## config.mk

```make
export PLATFORM = asap7
export DESIGN_NAME = dm_port_arbiter
export DESIGN_NICKNAME = d
export VERILOG_FILES = /design/src/rtl/dm_port_arbiter.sv
export SDC_FILE = /design/constraint.sdc
export NUM_CORES = 1
export LEC_CHECK = 0
export ABC_AREA = 1
export BUFFER_PORTS_ARGS = -buffer_cell BUFx4_ASAP7_75t_R
export CAP_MARGIN = 20
export CORE_MARGIN = 3
export CORE_UTILIZATION = 45
export CORNER = TC
export DETAILED_ROUTE_END_ITERATION = 8
export GPL_TIMING_DRIVEN = 1
export PLACE_DENSITY_LB_ADDON = 0.05
export SLEW_MARGIN = 20
export SYNTH_ARGS = -nofsm -noshare
export SYNTH_HDL_FRONTEND = slang
export SYNTH_SLANG_ARGS = --single-unit
```

## constraint.sdc

```tcl
# times in ps, capacitances in fF
create_clock -name clk -period 266 [get_ports clk]
set_clock_uncertainty 5 [all_clocks]
set_input_delay 13.3 -clock clk [delete_from_list [all_inputs] [get_ports clk]]
set_output_delay 13.3 -clock clk [all_outputs]
set_load 2 [all_outputs]
```

## src/rtl/dm_port_arbiter.sv

```systemverilog
// dm_port_arbiter
//   Shares one single-port data memory between two requesters.
//   Port 0 (processor MEM stage) normally wins; port 1 (loader/debug master)
//   is forced a grant once it has been denied STARVE_LIMIT cycles in a row.
//   Read data comes back on the requesting port with a one-cycle rvalid
//   pulse, READ_LAT+1 clocks after the grant.
//
// Ports
//   clk, rst                  clock, asynchronous active-high reset
//   p0_req/we/addr/wdata      port 0 request (held until p0_gnt)
//   p0_gnt                    port 0 granted this cycle (combinational)
//   p0_rvalid/p0_rdata        port 0 read return (registered)
//   p1_*                      same set for port 1
//   dm_clka/ena/wea/addra/dina  DM port A controls (zeros when idle)
//   dm_douta                  DM read data, valid READ_LAT clocks after ena
module dm_port_arbiter #(
    parameter int ADDR_W       = 7,
    parameter int DATA_W       = 32,
    parameter int READ_LAT     = 1,
    parameter int STARVE_LIMIT = 4
) (
    input  logic              clk,
    input  logic              rst,
    input  logic              p0_req,
    input  logic              p0_we,
    input  logic [ADDR_W-1:0] p0_addr,
    input  logic [DATA_W-1:0] p0_wdata,
    output logic              p0_gnt,
    output logic              p0_rvalid,
    output logic [DATA_W-1:0] p0_rdata,
    input  logic              p1_req,
    input  logic              p1_we,
    input  logic [ADDR_W-1:0] p1_addr,
    input  logic [DATA_W-1:0] p1_wdata,
    output logic              p1_gnt,
    output logic              p1_rvalid,
    output logic [DATA_W-1:0] p1_rdata,
    output logic              dm_clka,
    output logic              dm_ena,
    output logic              dm_wea,
    output logic [ADDR_W-1:0] dm_addra,
    output logic [DATA_W-1:0] dm_dina,
    input  logic [DATA_W-1:0] dm_douta
);

    localparam int CNT_W = $clog2(STARVE_LIMIT + 1);

    logic [CNT_W-1:0]    starve_cnt_reg, starve_cnt_next;
    logic                force1;
    logic                gnt0, gnt1;

    // Read-tag pipeline: one entry per issued access, aligned with DM latency.
    logic [READ_LAT-1:0] pipe_valid_reg, pipe_valid_next;
    logic [READ_LAT-1:0] pipe_tag_reg, pipe_tag_next;
    logic                push_valid, push_tag;
    logic                out_valid, out_tag;

    logic                p0_rvalid_reg, p1_rvalid_reg;
    logic [DATA_W-1:0]   p0_rdata_reg, p1_rdata_reg;

    assign dm_clka = clk;

    // Arbitration: port 0 priority unless port 1 has hit its starvation limit.
    always_comb begin
        force1 = (starve_cnt_reg == CNT_W'(STARVE_LIMIT));
        gnt1   = p1_req & (~p0_req | force1);
        gnt0   = p0_req & ~gnt1;
    end

    assign p0_gnt = gnt0;
    assign p1_gnt = gnt1;

    always_comb begin
        starve_cnt_next = '0;
        if (p1_req && !gnt1) begin
            starve_cnt_next = force1 ? starve_cnt_reg : starve_cnt_reg + CNT_W'(1);
        end
    end

    always_ff @(posedge clk or posedge rst) begin
        if (rst) begin
            starve_cnt_reg <= '0;
        end else begin
            starve_cnt_reg <= starve_cnt_next;
        end
    end

    // DM mux: granted port drives the memory, everything zero when idle.
    always_comb begin
        dm_ena   = gnt0 | gnt1;
        dm_wea   = 1'b0;
        dm_addra = '0;
        dm_dina  = '0;
        if (gnt1) begin
            dm_wea   = p1_we;
            dm_addra = p1_addr;
            dm_dina  = p1_wdata;
        end else if (gnt0) begin
            dm_wea   = p0_we;
            dm_addra = p0_addr;
            dm_dina  = p0_wdata;
        end
    end

    // Writes enter the pipeline as bubbles so returns stay in issue order.
    assign push_valid = (gnt0 & ~p0_we) | (gnt1 & ~p1_we);
    assign push_tag   = gnt1;

    genvar gi;
    generate
        for (gi = 0; gi < READ_LAT; gi++) begin : g_stage
            if (gi == 0) begin : g_head
                assign pipe_valid_next[gi] = push_valid;
                assign pipe_tag_next[gi]   = push_tag;
            end else begin : g_body
                assign pipe_valid_next[gi] = pipe_valid_reg[gi-1];
                assign pipe_tag_next[gi]   = pipe_tag_reg[gi-1];
            end
        end
    endgenerate

    always_ff @(posedge clk or posedge rst) begin
        if (rst) begin
            pipe_valid_reg <= '0;
            pipe_tag_reg   <= '0;
        end else begin
            pipe_valid_reg <= pipe_valid_next;
            pipe_tag_reg   <= pipe_tag_next;
        end
    end

    // The last stage lines up with the cycle in which dm_douta is valid.
    assign out_valid = pipe_valid_reg[READ_LAT-1];
    assign out_tag   = pipe_tag_reg[READ_LAT-1];

    always_ff @(posedge clk or posedge rst) begin
        if (rst) begin
            p0_rvalid_reg <= 1'b0;
            p1_rvalid_reg <= 1'b0;
            p0_rdata_reg  <= '0;
            p1_rdata_reg  <= '0;
        end else begin
            p0_rvalid_reg <= out_valid & ~out_tag;
            p1_rvalid_reg <= out_valid & out_tag;
            if (out_valid && !out_tag) begin
                p0_rdata_reg <= dm_douta;
            end
            if (out_valid && out_tag) begin
                p1_rdata_reg <= dm_douta;
            end
        end
    end

    assign p0_rvalid = p0_rvalid_reg;
    assign p1_rvalid = p1_rvalid_reg;
    assign p0_rdata  = p0_rdata_reg;
    assign p1_rdata  = p1_rdata_reg;

endmodule

```

After elaboration in Yosys (flattened, before gate mapping)
Index checks and enable logic that the tools add are counted.
{ "word_totals": {"ff_bits": 71, "inputBits": 116, "out_inout_bits": 110, "word_cells": 37} }
{ "classes": {"n_addsub": 1, "eq_ne": 2, "muxes": 8, "bitwise": 14, "n_reduce_logical": 5} }
{ "op_table": {"columns": ["cell", "n"], "rows": [
  ["$mux 32", 2],
  ["$mux 7", 2],
  ["$and 1x1->1", 6],
  ["$mux 3", 2],
  ["$not 1->1", 5],
  ["$add 3x1->3 const B", 1],
  ["$eq 3x3->1 const B", 1],
  ["$logic_and 1x1->1", 3],
  ["$or 1x1->1", 3],
  ["$logic_not 1->1", 2],
  ["$mux 1", 2],
  ["$ne 2x2->1 const B", 1]
]} }

Depth between registers and ports, before layout
Gate-level depths: netlist of run 1.
{ "depth": {"word_depth": 7, "depth_mapped": 6, "mapped_depth_nobuf": 5} }

==> report_table.html, run 1 <==
<table>
<tr><th>Metric</th><th>Value</th></tr>
<tr><th colspan="2">Status</th></tr>
<tr><td>Outcome</td><td>finished, violations left</td></tr>
<tr><td>Violations in the final reports</td><td>setup timing</td></tr>
<tr><th colspan="2">STA</th></tr>
<tr><td>Final hold viol count</td><td>0</td></tr>
<tr><td>Max Clock Freq</td><td>3250 MHz</td></tr>
<tr><td>Final setup violation count</td><td>42</td></tr>
<tr><td>Final critical delay including setup and external delays</td><td>307 ps</td></tr>
<tr><td>Unrepaired setup endpoints after global routing</td><td>yes</td></tr>
<tr><td>Fraction of the cycle the final worst path needs</td><td>116%</td></tr>
<tr><td>Relative slew slack</td><td>62.7%</td></tr>
<tr><td>Tightest hold margin</td><td>0.973 ps</td></tr>
<tr><td>Least-Margin Pin Slew</td><td>119 ps</td></tr>
<tr><td>Max-slew violation count</td><td>0</td></tr>
<tr><td>Final setup slack of the worst path</td><td>-41.5 ps</td></tr>
<tr><th colspan="2">Route</th></tr>
<tr><td>1st-pass router iterations</td><td>4</td></tr>
<tr><td>Number of antenna-violating nets in the routed design</td><td>0</td></tr>
<tr><td>Total number of vias</td><td>5185</td></tr>
<tr><td>Number of design rule violations left after detail routing</td><td>0</td></tr>
<tr><td>Routed length per instance</td><td>2.21 microns</td></tr>
<tr><td>Average via count per standard cell</td><td>5.79</td></tr>
<tr><td>Detailed-route wire length</td><td>1.98 mm</td></tr>
<tr><td>Iteration-0 DRC count of the detailed router</td><td>121</td></tr>
<tr><th colspan="2">Synth</th></tr>
<tr><td>Ys async rst share</td><td>100%</td></tr>
<tr><td>Yosys cell types</td><td>17</td></tr>
<tr><td>Number of warning messages in the yosys log</td><td>1</td></tr>
<tr><td>Synthesis-stage register bit count</td><td>71</td></tr>
<tr><td>Area share of the leading cell type in the synthesized netlist</td><td>45.4%</td></tr>
<tr><td>Instance count of the mapped netlist</td><td>440</td></tr>
<tr><td>Seq/Total Area, Yosys</td><td>45.4%</td></tr>
<tr><td>Commonest register cell after synthesis</td><td>DFFASRHQNx1_ASAP7_75t_R</td></tr>
<tr><td>Top cells by area in the synthesized netlist</td><td>DFFASRHQNx1_ASAP7_75t_R, NAND2x1_ASAP7_75t_R, NAND3x1_ASAP7_75t_R</td></tr>
<tr><td>Avg Inst Size Synth</td><td>0.135 sq um</td></tr>
<tr><td>Cell area after synthesis</td><td>59.3 sq um</td></tr>
<tr><td>Post-synth top area cell</td><td>DFFASRHQNx1_ASAP7_75t_R</td></tr>
<tr><th colspan="2">Critical path</th></tr>
<tr><td>Arrival time at the worst endpoint</td><td>289 ps</td></tr>
<tr><td>Setup crit end kind</td><td>output pin</td></tr>
<tr><td>Count of cell instances traversed by the critical path</td><td>8</td></tr>
<tr><td>Worst reg2reg path depth</td><td>8</td></tr>
<tr><td>Top Family by Delay on Critical Path</td><td>buffers and inverters</td></tr>
<tr><td>Count of buffer and inverter cells on the critical path</td><td>3</td></tr>
<tr><td>Cell seen most often among critical-path stages</td><td>NAND2x1_ASAP7_75t_R</td></tr>
<tr><td>Worst endpoint required time</td><td>248 ps</td></tr>
<tr><td>Ordered list of cells on the worst path</td><td>NAND2x2, NOR2x1, AOI21x1, BUFx6f, BUFx12f, NAND2x1, NAND2x1, BUFx4f</td></tr>
<tr><td>Slowest cell on crit path</td><td>DFFASRHQNx1_ASAP7_75t_R</td></tr>
<tr><td>Slowest stage delay, CP</td><td>71 ps</td></tr>
<tr><td>Kind of launch point of the worst setup path</td><td>flop</td></tr>
<tr><td>Setup CP Type</td><td>flop to output pin</td></tr>
<tr><td>Largest fanout on the critical path</td><td>8</td></tr>
<tr><th colspan="2">Layout</th></tr>
<tr><td>Number of inserted diodes</td><td>0</td></tr>
<tr><td>FILL cells</td><td>637</td></tr>
<tr><td>Multi-input combinational cell area</td><td>28.2 sq um</td></tr>
<tr><td>Footprint of the flip-flops and latches</td><td>26.9 sq um</td></tr>
<tr><td>Share of layout cells above drive strength 1</td><td>45.3%</td></tr>
<tr><td>Area added between synthesis and finish</td><td>65.5%</td></tr>
<tr><td>Final non-filler cell total</td><td>896</td></tr>
<tr><td>Net total in the final layout</td><td>925</td></tr>
<tr><td>Most used cells in the layout excluding fill and tap cells</td><td>BUFx4_ASAP7_75t_R, BUFx2_ASAP7_75t_R, INVx1_ASAP7_75t_R, DFFASRHQNx1_ASAP7_75t_R, TIEHIx1_ASAP7_75t_R</td></tr>
<tr><td>Most common cell after layout, fill and taps aside</td><td>BUFx4_ASAP7_75t_R</td></tr>
<tr><th colspan="2">Placement</th></tr>
<tr><td>Number of instances in the placed design</td><td>800</td></tr>
<tr><td>Placer congestion estimate</td><td>0.534</td></tr>
<tr><td>Port Buffer Count</td><td>225</td></tr>
<tr><td>Minimum setup slack after placement</td><td>26.2 ps</td></tr>
<tr><td>Placed wire-length estimate after detailed placement</td><td>1.56 mm</td></tr>
<tr><th colspan="2">Floorplan</th></tr>
<tr><td>Die X-Extent</td><td>17.5 microns</td></tr>
<tr><td>Die ar.</td><td>305 sq um</td></tr>
<tr><td>Placeable Area</td><td>127 sq um</td></tr>
<tr><td>Die span in y</td><td>17.5 microns</td></tr>
<tr><td>Number of placement rows</td><td>41</td></tr>
<tr><td>Initial cell density of the core</td><td>46.8%</td></tr>
<tr><td>Number of ports placed on the die boundary</td><td>226</td></tr>
<tr><th colspan="2">Clocking</th></tr>
<tr><td>Number of buffers created by CTS</td><td>9</td></tr>
<tr><td>Clock slew seen by the registers of the worst setup and hold paths</td><td>22 ps</td></tr>
<tr><td>Clock root cell</td><td>BUFx4_ASAP7_75t_R</td></tr>
<tr><td>CTS HTree Levels</td><td>3</td></tr>
<tr><td>Clock tree from TritonCTS</td><td>done</td></tr>
<tr><td>Insertion delay to the later sink of the worst-skew pair</td><td>62 ps</td></tr>
<tr><td>Maximum root-to-sink buffer count</td><td>2</td></tr>
<tr><th colspan="2">Power</th></tr>
<tr><td>LEAKAGE</td><td>75.0 nW</td></tr>
<tr><td>Pwr dens</td><td>10600 nW/um^2</td></tr>
<tr><td>Peak supply drop</td><td>4130 uV</td></tr>
<tr><th colspan="2">Hold path</th></tr>
<tr><td>Type of the tightest min-delay check</td><td>input pin to flop</td></tr>
<tr><td>Cells on Worst Hold Path</td><td>5</td></tr>
<tr><th colspan="2">GRT</th></tr>
<tr><td>GRT Total Usage</td><td>7.68%</td></tr>
<tr><td>Number of global-route vias before repair</td><td>5100</td></tr>
<tr><td>Largest net degree at the start of global routing</td><td>55</td></tr>
<tr><td>Leftover overflow at the end of global routing</td><td>0</td></tr>
<tr><td>Global-route wire length before repair</td><td>2.88 mm</td></tr>
<tr><th colspan="2">Flow run</th></tr>
<tr><td>Max-capacitance violation count</td><td>0</td></tr>
</table>
[cells by family after synthesis]
| group | count (synthesis) | share of synthesized area (%) |
|---|---|---|
| flops | 71 | 45.4 |
| compound gates | 68 | 10.2 |
| simple gates | 197 | 34.4 |
| other cells | 1 | 0.0738 |
| xor+xnor | 1 | 0.271 |
| buf+inv | 102 | 9.69 |
[power by group]
part	switching [mW]	leakage [nW]	internal [mW]
sequential	0.0400	11.9	0.321
combinational	0.193	60.6	0.242
clock	0.111	2.46	0.129
total	0.343	75.0	0.692
[final timing paths]
check,startpoint,end,slack (ps)
setup / recovery,starve_cnt_reg[0],dm_addra[1],-41
hold reg to reg,p0_rdata[26],p0_rdata[26],72
hold / removal,p1_we,out_valid,1
min in group asynchronous,rst,p1_rdata[10],13
max in group asynchronous,rst,p0_rdata[5],143
setup reg to reg,starve_cnt_reg[0],out_valid,25
[routing by layer]
metal,vias up,wire (microns),global-route usage [%]
M3,365,776,12.8
M4,141,472,9.43
M5,0,217,5.00
M1,1997,-,-
M6,0,0,0
M7,-,0,0
M2,2682,515,11.6
[Yosys cell counts, types with 2 or more instances]
cell	number
NAND2x1_ASAP7_75t_R	83
BUFx2_ASAP7_75t_R	15
BUFx3_ASAP7_75t_R	10
NAND3x1_ASAP7_75t_R	41
OA21x2_ASAP7_75t_R	2
INVx1_ASAP7_75t_R	73
NOR2x1_ASAP7_75t_R	68
DFFASRHQNx1_ASAP7_75t_R	71
AO21x1_ASAP7_75t_R	64
BUFx6f_ASAP7_75t_R	4
AND2x2_ASAP7_75t_R	3
[worst register-to-register path, stage delays in order, from the launching register on]
cell and delay [ps]:
DFFASRHQNx1_ASAP7_75t_R 71, NAND2x2_ASAP7_75t_R 22, NOR2x1_ASAP7_75t_R 15, AOI21x1_ASAP7_75t_R 17, BUFx6f_ASAP7_75t_R 28, BUFx12f_ASAP7_75t_R 28, BUFx4f_ASAP7_75t_R 19, NAND2x1_ASAP7_75t_R 9
NAND2x1_ASAP7_75t_R 11
[area by class of cell]
cell class / count / share of cell area, %
flip-flops and latches: 71 / 27.4
multi-input cells: 266 / 28.7
repair buffers: 316 / 32.9
well taps: 82 / 2.44
inverters: 73 / 3.27
tie cells: 71 / 3.17
clock inverters: 1 / 0.0892
clock buffers: 16 / 1.93
[timing repair]
action / in CTS / in global routing
setup buffers: 2 / 1
hold endpoints to repair: 92 / 2
resized for setup: 78 / 25
endpoints found under the setup margin: 42 / 43
pin swaps: 7 / 16
gates cloned: 5 / 1
hold buffers: 70 / 2
[metrics by stage]
stage / util, % / setup TNS [ps] / area [sq um] / power (mW)
5_1_grt: 77.4 / -2015 / 98.1 / 1.08
2_1_floorplan: - / 0 / 62.3 / 0.579
4_1_cts: 76.3 / -1465 / 96.7 / 1.04
6_report: 77.4 / -1548 / 98.1 / 1.04
3_3_place_gp: 68.4 / 0 / 86.6 / 0.773
3_5_place_dp: 68.4 / 0 / 86.6 / 0.777
Note: power is estimated with default switching activity, not from simulation.
==> run 2, diff against run 1 <==
--- a/config.mk
+++ b/config.mk
@@ -8,7 +8,7 @@
 export ABC_AREA = 1
 export BUFFER_PORTS_ARGS = -buffer_cell BUFx4_ASAP7_75t_R
 export CAP_MARGIN = 20
-export CORE_MARGIN = 3
+export CORE_MARGIN = 1
 export CORE_UTILIZATION = 45
 export CORNER = TC
 export DETAILED_ROUTE_END_ITERATION = 8
==> constraint.sdc (replaced) <==
# times in ps, capacitances in fF
create_clock -name clk -period 310 [get_ports clk]
set_clock_uncertainty 5 [all_clocks]
set_input_delay 62 -clock clk [delete_from_list [all_inputs] [get_ports clk]]
set_output_delay 62 -clock clk [all_outputs]
set_load 2 [all_outputs]
==> run 2 against run 1 <==
  * Sequential cell count unchanged
  * Critical path depth unchanged
  * Register-to-register slack better by 45 ps
  * Final area down 8.6%
  * Combinational power down 23%
  * Wire length down 30%
  * Final cell count down 7.8%
  * The run still ends with setup timing unresolved
  * Via count down 9.9%
  * Die area down 41%
  * Sequential share of layout area up 2.6 points
  * Largest power group unchanged
==> report_table.html, run 2 (same netlist as run 1, synthesis figures left out) <==
<table>
<tr><th>Metric</th><th>Value</th></tr>
<tr><th colspan="2">Clocking</th></tr>
<tr><td>Insertion delay to the later sink of the worst-skew pair</td><td>62 ps (about the same)</td></tr>
<tr><td>Clock slew seen by the registers of the worst setup and hold paths</td><td>24 ps (was 22 ps)</td></tr>
<tr><td>Maximum root-to-sink buffer count</td><td>2 (unchanged)</td></tr>
<tr><td>Number of buffers created by CTS</td><td>9 (unchanged)</td></tr>
<tr><td>Clock tree from TritonCTS</td><td>done (unchanged)</td></tr>
<tr><td>Clock root cell</td><td>BUFx4_ASAP7_75t_R (unchanged)</td></tr>
<tr><td>CTS HTree Levels</td><td>3 (unchanged)</td></tr>
<tr><th colspan="2">GRT</th></tr>
<tr><td>Leftover overflow at the end of global routing</td><td>0 (unchanged)</td></tr>
<tr><td>GRT Total Usage</td><td>9.41% (was 7.68%)</td></tr>
<tr><td>Global-route wire length before repair</td><td>2.18 mm (was 2.88 mm)</td></tr>
<tr><td>Number of global-route vias before repair</td><td>4727 (was 5100)</td></tr>
<tr><td>Largest net degree at the start of global routing</td><td>48 (was 55)</td></tr>
<tr><th colspan="2">Critical path</th></tr>
<tr><td>Flop-to-flop setup slack</td><td>69 ps (was 25 ps)</td></tr>
<tr><td>Slowest cell on crit path</td><td>DFFASRHQNx1_ASAP7_75t_R (unchanged)</td></tr>
<tr><td>Kind of launch point of the worst setup path</td><td>flop (unchanged)</td></tr>
<tr><td>Largest fanout on the critical path</td><td>9 (was 8)</td></tr>
<tr><td>Slowest stage delay, CP</td><td>73 ps (was 71 ps)</td></tr>
<tr><td>Setup crit end kind</td><td>output pin (unchanged)</td></tr>
<tr><td>Count of buffer and inverter cells on the critical path</td><td>3 (unchanged)</td></tr>
<tr><td>Reg2Reg Launch Point</td><td>starve_cnt_reg[1] (was starve_cnt_reg[0])</td></tr>
<tr><td>Worst endpoint required time</td><td>243 ps (was 248 ps)</td></tr>
<tr><td>Top Family by Delay on Critical Path</td><td>buffers and inverters (unchanged)</td></tr>
<tr><td>Ordered list of cells on the worst path</td><td>NAND2x2, NOR2x1, AOI21x1, BUFx6f, BUFx6f, NAND2x1, NAND2x1, BUFx4 (was NAND2x2, NOR2x1, AOI21x1, BUFx6f, BUFx12f, NAND2x1, NAND2x1, BUFx4f)</td></tr>
<tr><td>Worst reg2reg path depth</td><td>8 (unchanged)</td></tr>
<tr><td>Setup CP Type</td><td>flop to output pin (unchanged)</td></tr>
<tr><td>Reg2reg end</td><td>out_valid (unchanged)</td></tr>
<tr><td>Arrival time at the worst endpoint</td><td>291 ps (was 289 ps)</td></tr>
<tr><th colspan="2">Layout</th></tr>
<tr><td>Most common cell after layout, fill and taps aside</td><td>BUFx4_ASAP7_75t_R (unchanged)</td></tr>
<tr><td>Most used cells in the layout excluding fill and tap cells</td><td>BUFx4_ASAP7_75t_R, NAND2x1_ASAP7_75t_R, INVx1_ASAP7_75t_R, DFFASRHQNx1_ASAP7_75t_R, TIEHIx1_ASAP7_75t_R (was BUFx4_ASAP7_75t_R, BUFx2_ASAP7_75t_R, INVx1_ASAP7_75t_R, DFFASRHQNx1_ASAP7_75t_R, TIEHIx1_ASAP7_75t_R)</td></tr>
<tr><td>Number of inserted diodes</td><td>0 (unchanged)</td></tr>
<tr><td>Net total in the final layout</td><td>853 (was 925)</td></tr>
<tr><td>Area added between synthesis and finish</td><td>51.3% (was 65.5%)</td></tr>
<tr><td>FILL cells</td><td>726 (was 637)</td></tr>
<tr><td>Final instance area</td><td>89.7 sq um (was 98.1 sq um)</td></tr>
<tr><td>Share of layout cells above drive strength 1</td><td>36.3% (was 45.3%)</td></tr>
<tr><th colspan="2">Hold path</th></tr>
<tr><td>Type of the tightest min-delay check</td><td>input pin to flop (unchanged)</td></tr>
<tr><td>Beginning of the worst hold path</td><td>dm_douta[6] (was p1_we)</td></tr>
<tr><td>Cells on Worst Hold Path</td><td>2 (was 5)</td></tr>
<tr><td>Hold endpoint</td><td>p1_rdata[6] (was out_valid)</td></tr>
<tr><th colspan="2">STA</th></tr>
<tr><td>Final critical delay including setup and external delays</td><td>358 ps</td></tr>
<tr><td>Max-slew violation count</td><td>0 (unchanged)</td></tr>
<tr><td>Final setup violation count</td><td>43 (was 42)</td></tr>
<tr><td>Fraction of the cycle the final worst path needs</td><td>115%</td></tr>
<tr><td>Relative slew slack</td><td>58.6% (was 62.7%)</td></tr>
<tr><td>Tightest hold margin</td><td>20.2 ps (was 0.973 ps)</td></tr>
<tr><td>Final hold viol count</td><td>0 (unchanged)</td></tr>
<tr><td>Setup TNS</td><td>-1825 ps (was -1548 ps)</td></tr>
<tr><td>Max Clock Freq</td><td>2790 MHz</td></tr>
<tr><td>Unrepaired setup endpoints after global routing</td><td>yes (unchanged)</td></tr>
<tr><td>Final setup slack of the worst path</td><td>-47.8 ps (was -41.5 ps)</td></tr>
<tr><td>Least-Margin Pin Slew</td><td>132 ps (was 119 ps)</td></tr>
<tr><th colspan="2">Floorplan</th></tr>
<tr><td>Die X-Extent</td><td>13.5 microns (was 17.5 microns)</td></tr>
<tr><td>Initial cell density of the core</td><td>45.6% (was 46.8%)</td></tr>
<tr><td>Number of placement rows</td><td>42 (was 41)</td></tr>
<tr><td>Placeable Area</td><td>130 sq um (was 127 sq um)</td></tr>
<tr><td>Number of ports placed on the die boundary</td><td>226 (unchanged)</td></tr>
<tr><td>Die ar.</td><td>182 sq um (was 305 sq um)</td></tr>
<tr><td>Die span in y</td><td>13.5 microns (was 17.5 microns)</td></tr>
<tr><th colspan="2">Power</th></tr>
<tr><td>Pwr dens</td><td>9320 nW/um^2 (was 10600 nW/um^2)</td></tr>
<tr><td>P_int</td><td>553 uW (was 692 uW)</td></tr>
<tr><td>Part of the total power dissipated in sequential elements</td><td>37.0% (was 34.8%)</td></tr>
<tr><td>LEAKAGE</td><td>65.9 nW (was 75.0 nW)</td></tr>
<tr><td>Combinational fraction of design power</td><td>40.3% (was 42.0%)</td></tr>
<tr><td>Peak supply drop</td><td>3140 uV (was 4130 uV)</td></tr>
<tr><td>Clock network fraction of design power</td><td>22.6% (was 23.2%)</td></tr>
<tr><td>Net Sw Frac</td><td>33.8% (was 33.2%)</td></tr>
<tr><td>Total net switching power</td><td>283 uW (was 343 uW)</td></tr>
<tr><th colspan="2">Status</th></tr>
<tr><td>Outcome</td><td>finished, violations left (unchanged)</td></tr>
<tr><td>Violations in the final reports</td><td>setup timing (unchanged)</td></tr>
<tr><th colspan="2">Placement</th></tr>
<tr><td>Placer congestion estimate</td><td>0.560 (was 0.534)</td></tr>
<tr><td>Instance area at placement</td><td>86.7 sq um (was 86.6 sq um)</td></tr>
<tr><td>Port Buffer Count</td><td>225 (unchanged)</td></tr>
<tr><td>Placed wire-length estimate after detailed placement</td><td>1.11 mm (was 1.56 mm)</td></tr>
<tr><th colspan="2">Route</th></tr>
<tr><td>Total number of vias</td><td>4674 (was 5185)</td></tr>
<tr><td>Number of design rule violations left after detail routing</td><td>0 (unchanged)</td></tr>
<tr><td>Iteration-0 DRC count of the detailed router</td><td>101 (was 121)</td></tr>
<tr><td>1st-pass router iterations</td><td>2 (was 4)</td></tr>
<tr><td>Number of antenna-violating nets in the routed design</td><td>0 (unchanged)</td></tr>
<tr><td>Detailed-route wire length</td><td>1.38 mm (was 1.98 mm)</td></tr>
<tr><td>Routed length per instance</td><td>1.67 microns (was 2.21 microns)</td></tr>
<tr><td>Average via count per standard cell</td><td>5.66 (was 5.79)</td></tr>
<tr><th colspan="2">Flow run</th></tr>
<tr><td>Max-capacitance violation count</td><td>0 (unchanged)</td></tr>
</table>
==> run 2: worst max path at each step <==
stage                       from           to  slack (ps)  cells past startpoint
2_1_floorplan  starve_cnt_reg[0]  dm_addra[0]          27                      6
3_3_place_gp   starve_cnt_reg[1]  dm_addra[2]          26                      6
3_5_place_dp   starve_cnt_reg[0]  dm_addra[5]          24                      6
4_1_cts        starve_cnt_reg[1]  dm_dina[12]         -45                      7
5_1_grt        starve_cnt_reg[1]  dm_dina[31]         -62                      8
6_report       starve_cnt_reg[1]   dm_dina[7]         -48                      8
==> run 2: area by class of cell <==
type | count | area [sq um] | share of cell area [%]
Inverter | 73 | 3.21 | 3.58
Tie cell | 71 | 3.11 | 3.46
Clock buffer | 13 | 1.44 | 1.61
Sequential cell | 71 | 26.9 | 30.0
Timing Repair Buffer | 244 | 25.7 | 28.6
Tap cell | 84 | 2.45 | 2.73
Multi-Input combinational cell | 266 | 26.6 | 29.6
Clock inverter | 4 | 0.335 | 0.374
==> run 2: metal layers <==
| layer | routed length (microns) | track usage [%] | vias to the layer above |
|---|---|---|---|
| M1 | - | - | 1853 |
| M2 | 446 | 18.3 | 2329 |
| M3 | 593 | 16.6 | 357 |
| M4 | 216 | 6.67 | 133 |
| M5 | 124 | 5.54 | 2 |
| M6 | 0 | 0 | 0 |
| M7 | 0 | 0 | - |
==> run 2: power groups by stage <==
stage | sequential (mW) | combinational [mW] | clock [mW]
2_1_floorplan | 0.312 | 0.178 | 0.00654
3_3_place_gp | 0.315 | 0.332 | 0.00900
3_5_place_dp | 0.316 | 0.334 | 0.00900
4_1_cts | 0.310 | 0.336 | 0.191
5_1_grt | 0.313 | 0.354 | 0.201
6_report | 0.309 | 0.337 | 0.189
==> run 2: repair_timing <==
item / CTS / global route
pin swaps: 0 / 2
cloned: 0 / 4
gates resized for setup: 4 / 21
setup endpoints to repair: 43 / 43
hold buffers: 0 / 0
setup buffers: 1 / 2
==> run 2: through the flow <==
stage / utilization [%] / power [mW] / instances / worst slack, ps
after floorplan: - / 0.497 / 510 / 27.1
after global placement: 66.8 / 0.655 / 803 / 26.1
after detailed placement: 66.8 / 0.659 / 803 / 23.9
after CTS: 68.3 / 0.837 / 820 / -45.2
after global routing: 69.1 / 0.867 / 826 / -61.8
final: 69.1 / 0.836 / 826 / -47.8
==> run 3, diff against run 2 <==
--- a/config.mk
+++ b/config.mk
@@ -5,7 +5,7 @@
 export SDC_FILE = /design/constraint.sdc
 export NUM_CORES = 1
 export LEC_CHECK = 0
-export ABC_AREA = 1
+export ABC_AREA = 0
 export BUFFER_PORTS_ARGS = -buffer_cell BUFx4_ASAP7_75t_R
 export CAP_MARGIN = 20
 export CORE_MARGIN = 1
==> constraint.sdc (replaced) <==
# times in ps, capacitances in fF
create_clock -name clk -period 330 [get_ports clk]
set_clock_uncertainty 5 [all_clocks]
set_input_delay 66 -clock clk [delete_from_list [all_inputs] [get_ports clk]]
set_output_delay 66 -clock clk [all_outputs]
set_load 2 [all_outputs]
==> run 3 against run 2 <==
  * The run still ends with setup timing unresolved
  * First-iteration DRC count down 4.0%
  * Largest power group unchanged
  * Global-route usage up 1.7 points
  * Synthesized cell count down 6.8%
==> report_table.html, run 3 <==
<table>
<tr><th>Metric</th><th>Value</th></tr>
<tr><th colspan="2">Status</th></tr>
<tr><td>Outcome</td><td>finished, violations left (unchanged)</td></tr>
<tr><td>Violations in the final reports</td><td>setup timing (unchanged)</td></tr>
<tr><th colspan="2">STA</th></tr>
<tr><td>Max-slew violation count</td><td>0 (unchanged)</td></tr>
<tr><td>Unrepaired setup endpoints after global routing</td><td>yes (unchanged)</td></tr>
<tr><td>Final critical delay including setup and external delays</td><td>360 ps</td></tr>
<tr><td>Least-Margin Pin Slew</td><td>195 ps (was 132 ps)</td></tr>
<tr><td>Final setup violation count</td><td>42 (was 43)</td></tr>
<tr><td>Max Clock Freq</td><td>2780 MHz</td></tr>
<tr><td>Final setup slack of the worst path</td><td>-30.1 ps (was -47.8 ps)</td></tr>
<tr><td>Final hold viol count</td><td>0 (unchanged)</td></tr>
<tr><td>Tightest hold margin</td><td>23.6 ps (was 20.2 ps)</td></tr>
<tr><td>Fraction of the cycle the final worst path needs</td><td>109%</td></tr>
<tr><td>Setup TNS</td><td>-1105 ps (was -1825 ps)</td></tr>
<tr><td>Relative slew slack</td><td>39.0% (was 58.6%)</td></tr>
<tr><th colspan="2">Critical path</th></tr>
<tr><td>Reg2Reg Launch Point</td><td>out_tag (was starve_cnt_reg[1])</td></tr>
<tr><td>Ordered list of cells on the worst path</td><td>INVx1, OR4x2, BUFx6f, AO32x1, BUFx4f (was NAND2x2, NOR2x1, AOI21x1, BUFx6f, BUFx6f, NAND2x1, NAND2x1, BUFx4)</td></tr>
<tr><td>Setup CP Type</td><td>flop to output pin (unchanged)</td></tr>
<tr><td>Worst reg2reg path depth</td><td>5 (was 8)</td></tr>
<tr><td>Worst setup path endpoint</td><td>dm_addra[0] (was dm_dina[7])</td></tr>
<tr><td>Largest fanout on the critical path</td><td>21 (was 9)</td></tr>
<tr><td>Kind of launch point of the worst setup path</td><td>flop (unchanged)</td></tr>
<tr><td>Slowest cell on crit path</td><td>DFFASRHQNx1_ASAP7_75t_R (unchanged)</td></tr>
<tr><td>Arrival time at the worst endpoint</td><td>289 ps (was 291 ps)</td></tr>
<tr><td>Slowest stage delay, CP</td><td>64 ps (was 73 ps)</td></tr>
<tr><td>Setup crit end kind</td><td>output pin (unchanged)</td></tr>
<tr><td>Source of the critical timing path</td><td>starve_cnt_reg[1] (unchanged)</td></tr>
<tr><td>Worst endpoint required time</td><td>259 ps (was 243 ps)</td></tr>
<tr><td>Reg2reg end</td><td>p0_rdata[17] (was out_valid)</td></tr>
<tr><td>Flop-to-flop setup slack</td><td>73 ps (was 69 ps)</td></tr>
<tr><th colspan="2">Floorplan</th></tr>
<tr><td>Initial cell density of the core</td><td>46.5% (was 45.6%)</td></tr>
<tr><td>Placeable Area</td><td>120 sq um (was 130 sq um)</td></tr>
<tr><td>Number of ports placed on the die boundary</td><td>226 (unchanged)</td></tr>
<tr><td>Die span in y</td><td>13.1 microns (was 13.5 microns)</td></tr>
<tr><td>Die ar.</td><td>172 sq um (was 182 sq um)</td></tr>
<tr><td>Die X-Extent</td><td>13.1 microns (was 13.5 microns)</td></tr>
<tr><td>Number of placement rows</td><td>40 (was 42)</td></tr>
<tr><th colspan="2">Power</th></tr>
<tr><td>Sum of internal, switching and leakage power</td><td>813 uW (was 836 uW)</td></tr>
<tr><td>LEAKAGE</td><td>69.7 nW (was 65.9 nW)</td></tr>
<tr><td>Peak supply drop</td><td>6480 uV (was 3140 uV)</td></tr>
<tr><td>Pwr dens</td><td>9480 nW/um^2 (was 9320 nW/um^2)</td></tr>
<tr><th colspan="2">Synth</th></tr>
<tr><td>Synthesis-stage register bit count</td><td>71 (unchanged)</td></tr>
<tr><td>Instance count of the mapped netlist</td><td>410 (was 440)</td></tr>
<tr><td>Most frequent cells after synthesis</td><td>INVx1_ASAP7_75t_R, DFFASRHQNx1_ASAP7_75t_R, OA21x2_ASAP7_75t_R, OR3x1_ASAP7_75t_R, AND2x2_ASAP7_75t_R (was NAND2x1_ASAP7_75t_R, INVx1_ASAP7_75t_R, DFFASRHQNx1_ASAP7_75t_R, NOR2x1_ASAP7_75t_R, AO21x1_ASAP7_75t_R)</td></tr>
<tr><td>Yosys cell types</td><td>17 (unchanged)</td></tr>
<tr><td>Seq/Total Area, Yosys</td><td>48.4% (was 45.4%)</td></tr>
<tr><td>Commonest register cell after synthesis</td><td>DFFASRHQNx1_ASAP7_75t_R (unchanged)</td></tr>
<tr><td>Cell area after synthesis</td><td>55.6 sq um (was 59.3 sq um)</td></tr>
<tr><td>Number of warning messages in the yosys log</td><td>1 (unchanged)</td></tr>
<tr><td>Ys async rst share</td><td>100% (unchanged)</td></tr>
<tr><td>Post-synth top area cell</td><td>DFFASRHQNx1_ASAP7_75t_R (unchanged)</td></tr>
<tr><td>Area share of the leading cell type in the synthesized netlist</td><td>48.4% (was 45.4%)</td></tr>
<tr><td>Most instantiated library cell after synthesis</td><td>INVx1_ASAP7_75t_R (was NAND2x1_ASAP7_75t_R)</td></tr>
<tr><td>Avg Inst Size Synth</td><td>0.136 sq um (was 0.135 sq um)</td></tr>
<tr><td>Top cells by area in the synthesized netlist</td><td>DFFASRHQNx1_ASAP7_75t_R, OA21x2_ASAP7_75t_R, OR3x1_ASAP7_75t_R (was DFFASRHQNx1_ASAP7_75t_R, NAND2x1_ASAP7_75t_R, NAND3x1_ASAP7_75t_R)</td></tr>
<tr><th colspan="2">Clocking</th></tr>
<tr><td>Insertion delay to the later sink of the worst-skew pair</td><td>62 ps (about the same)</td></tr>
<tr><td>Clock slew seen by the registers of the worst setup and hold paths</td><td>22 ps (was 24 ps)</td></tr>
<tr><td>Cts hold-fix bufs</td><td>0 (unchanged)</td></tr>
<tr><td>Clock tree from TritonCTS</td><td>done (unchanged)</td></tr>
<tr><td>Number of buffers created by CTS</td><td>9 (unchanged)</td></tr>
<tr><td>Maximum root-to-sink buffer count</td><td>2 (unchanged)</td></tr>
<tr><td>CTS HTree Levels</td><td>3 (unchanged)</td></tr>
<tr><td>Clock root cell</td><td>BUFx4_ASAP7_75t_R (unchanged)</td></tr>
<tr><th colspan="2">Layout</th></tr>
<tr><td>Footprint of the flip-flops and latches</td><td>26.9 sq um (unchanged)</td></tr>
<tr><td>Multi-input combinational cell area</td><td>22.9 sq um (was 26.6 sq um)</td></tr>
<tr><td>Most used cells in the layout excluding fill and tap cells</td><td>BUFx4_ASAP7_75t_R, INVx1_ASAP7_75t_R, DFFASRHQNx1_ASAP7_75t_R, TIEHIx1_ASAP7_75t_R, OA21x2_ASAP7_75t_R (was BUFx4_ASAP7_75t_R, NAND2x1_ASAP7_75t_R, INVx1_ASAP7_75t_R, DFFASRHQNx1_ASAP7_75t_R, TIEHIx1_ASAP7_75t_R)</td></tr>
<tr><td>Share of layout cells above drive strength 1</td><td>53.9% (was 36.3%)</td></tr>
<tr><td>Area added between synthesis and finish</td><td>54.4% (was 51.3%)</td></tr>
<tr><td>FILL cells</td><td>620 (was 726)</td></tr>
<tr><td>Net total in the final layout</td><td>814 (was 853)</td></tr>
<tr><td>Final instance area</td><td>85.8 sq um (was 89.7 sq um)</td></tr>
<tr><td>Most common cell after layout, fill and taps aside</td><td>BUFx4_ASAP7_75t_R (unchanged)</td></tr>
<tr><td>Final non-filler cell total</td><td>783 (was 826)</td></tr>
<tr><td>Number of inserted diodes</td><td>0 (unchanged)</td></tr>
<tr><th colspan="2">Route</th></tr>
<tr><td>Iteration-0 DRC count of the detailed router</td><td>97 (was 101)</td></tr>
<tr><td>Detailed-route wire length</td><td>1.59 mm (was 1.38 mm)</td></tr>
<tr><td>1st-pass router iterations</td><td>3 (was 2)</td></tr>
<tr><td>Number of antenna-violating nets in the routed design</td><td>0 (unchanged)</td></tr>
<tr><td>Average via count per standard cell</td><td>6.61 (was 5.66)</td></tr>
<tr><td>Number of design rule violations left after detail routing</td><td>0 (unchanged)</td></tr>
<tr><td>Routed length per instance</td><td>2.03 microns (was 1.67 microns)</td></tr>
<tr><td>Total number of vias</td><td>5173 (was 4674)</td></tr>
<tr><th colspan="2">Flow run</th></tr>
<tr><td>Max-capacitance violation count</td><td>0 (unchanged)</td></tr>
<tr><th colspan="2">GRT</th></tr>
<tr><td>Largest net degree at the start of global routing</td><td>65 (was 48)</td></tr>
<tr><td>Number of global-route vias before repair</td><td>4907 (was 4727)</td></tr>
<tr><td>GRT Total Usage</td><td>11.1% (was 9.41%)</td></tr>
<tr><td>Global-route wire length before repair</td><td>2.51 mm (was 2.18 mm)</td></tr>
<tr><td>Leftover overflow at the end of global routing</td><td>0 (unchanged)</td></tr>
<tr><th colspan="2">Hold path</th></tr>
<tr><td>Type of the tightest min-delay check</td><td>input pin to asynchronous set/reset pin (was input pin to flop)</td></tr>
<tr><th colspan="2">Placement</th></tr>
<tr><td>Number of instances in the placed design</td><td>761 (was 803)</td></tr>
<tr><td>Placed wire-length estimate after detailed placement</td><td>1.17 mm (was 1.11 mm)</td></tr>
<tr><td>Placer congestion estimate</td><td>0.592 (was 0.560)</td></tr>
<tr><td>Instance area at placement</td><td>82.2 sq um (was 86.7 sq um)</td></tr>
<tr><td>Port Buffer Count</td><td>225 (unchanged)</td></tr>
</table>
-- run 3: cell types whose count changed after synthesis, moves of 2 or more --
| cell | change |
|---|---|
| BUFx3_ASAP7_75t_R | -10 |
| OA21x2_ASAP7_75t_R | +63 |
| BUFx2_ASAP7_75t_R | +18 |
| NAND3x1_ASAP7_75t_R | -41 |
| AND3x1_ASAP7_75t_R | +3 |
| OR3x1_ASAP7_75t_R | +64 |
| AND2x2_ASAP7_75t_R | +40 |
| NAND2x1_ASAP7_75t_R | -83 |
| AO21x1_ASAP7_75t_R | -64 |
| NOR2x1_ASAP7_75t_R | -66 |
| OR2x2_ASAP7_75t_R | +2 |
| AO32x1_ASAP7_75t_R | +41 |
-- run 3: final cells by class --
| class | count | share of cell area [%] |
|---|---|---|
| flip-flops and latches | 71 | 31.4 |
| repair buffers | 241 | 29.4 |
| multi-input cells | 228 | 26.7 |
| inverters | 75 | 3.92 |
| tie cells | 71 | 3.62 |
| well taps | 80 | 2.72 |
| clock buffers | 16 | 2.12 |
| clock inverters | 1 | 0.102 |
-- run 3: power by group --
group	total (mW)	switching (mW)	internal (mW)
sequential	0.298	0.0141	0.284
clock	0.190	0.0902	0.0998
combinational	0.325	0.139	0.186
total	0.813	0.243	0.570
-- run 3: layer usage --
layer,routed length [microns],global-route usage (%),up-vias
M5,94,5.22,0
M7,0,0,-
M2,507,22.1,2687
M1,-,-,1894
M6,0,0,0
M3,713,19.9,488
M4,277,8.07,104
-- run 3: how the worst min path moves through the flow --
| stage | startpoint | to | slack, ps | depth (start not counted) |
|---|---|---|---|---|
| global route | rst | p1_rdata[6] | 22 | 2 |
| floorplan | p1_we | out_valid | 73 | 2 |
| CTS | rst | p1_rdata[6] | 24 | 2 |
| global placement | p1_rdata[31] | p1_rdata[31] | 67 | 2 |
| detailed placement | p1_rdata[15] | p1_rdata[15] | 67 | 2 |
| finish | rst | p1_rdata[6] | 24 | 2 |
-- run 3: metrics by stage --
step                      utilization (%)  setup WS [ps]
after floorplan                         -           49.0
after global placement               68.7           19.6
after detailed placement             68.7           17.5
after CTS                            71.3          -24.5
after global routing                 71.8          -39.8
final                                71.8          -30.1
-- run 3: worst max-delay path, delay by kind of cell (launching register included) --
family                 cells  cell delay [ps]
DFF                        1               64
and+or+nand+nor            1               56
AOI/OAI and AO/OA          1               36
buffers and inverters      3               69
-- run 3: repair_timing --
| item | CTS | global route |
|---|---|---|
| pin swaps | 2 | 4 |
| setup endpoints to repair | 43 | 43 |
| hold endpoints to repair | 0 | 0 |
| setup buffers | 1 | 1 |
| gates resized for setup | 41 | 9 |
| gates cloned | 2 | 2 |
-- run 3: kinds of logic after synthesis --
group | after synthesis | synth area share, %
other cells | 1 | 0.0787
compound gates | 108 | 21.2
buf+inv | 113 | 11.6
flops | 71 | 48.4
simple gates | 115 | 18.2
xor+xnor | 2 | 0.577
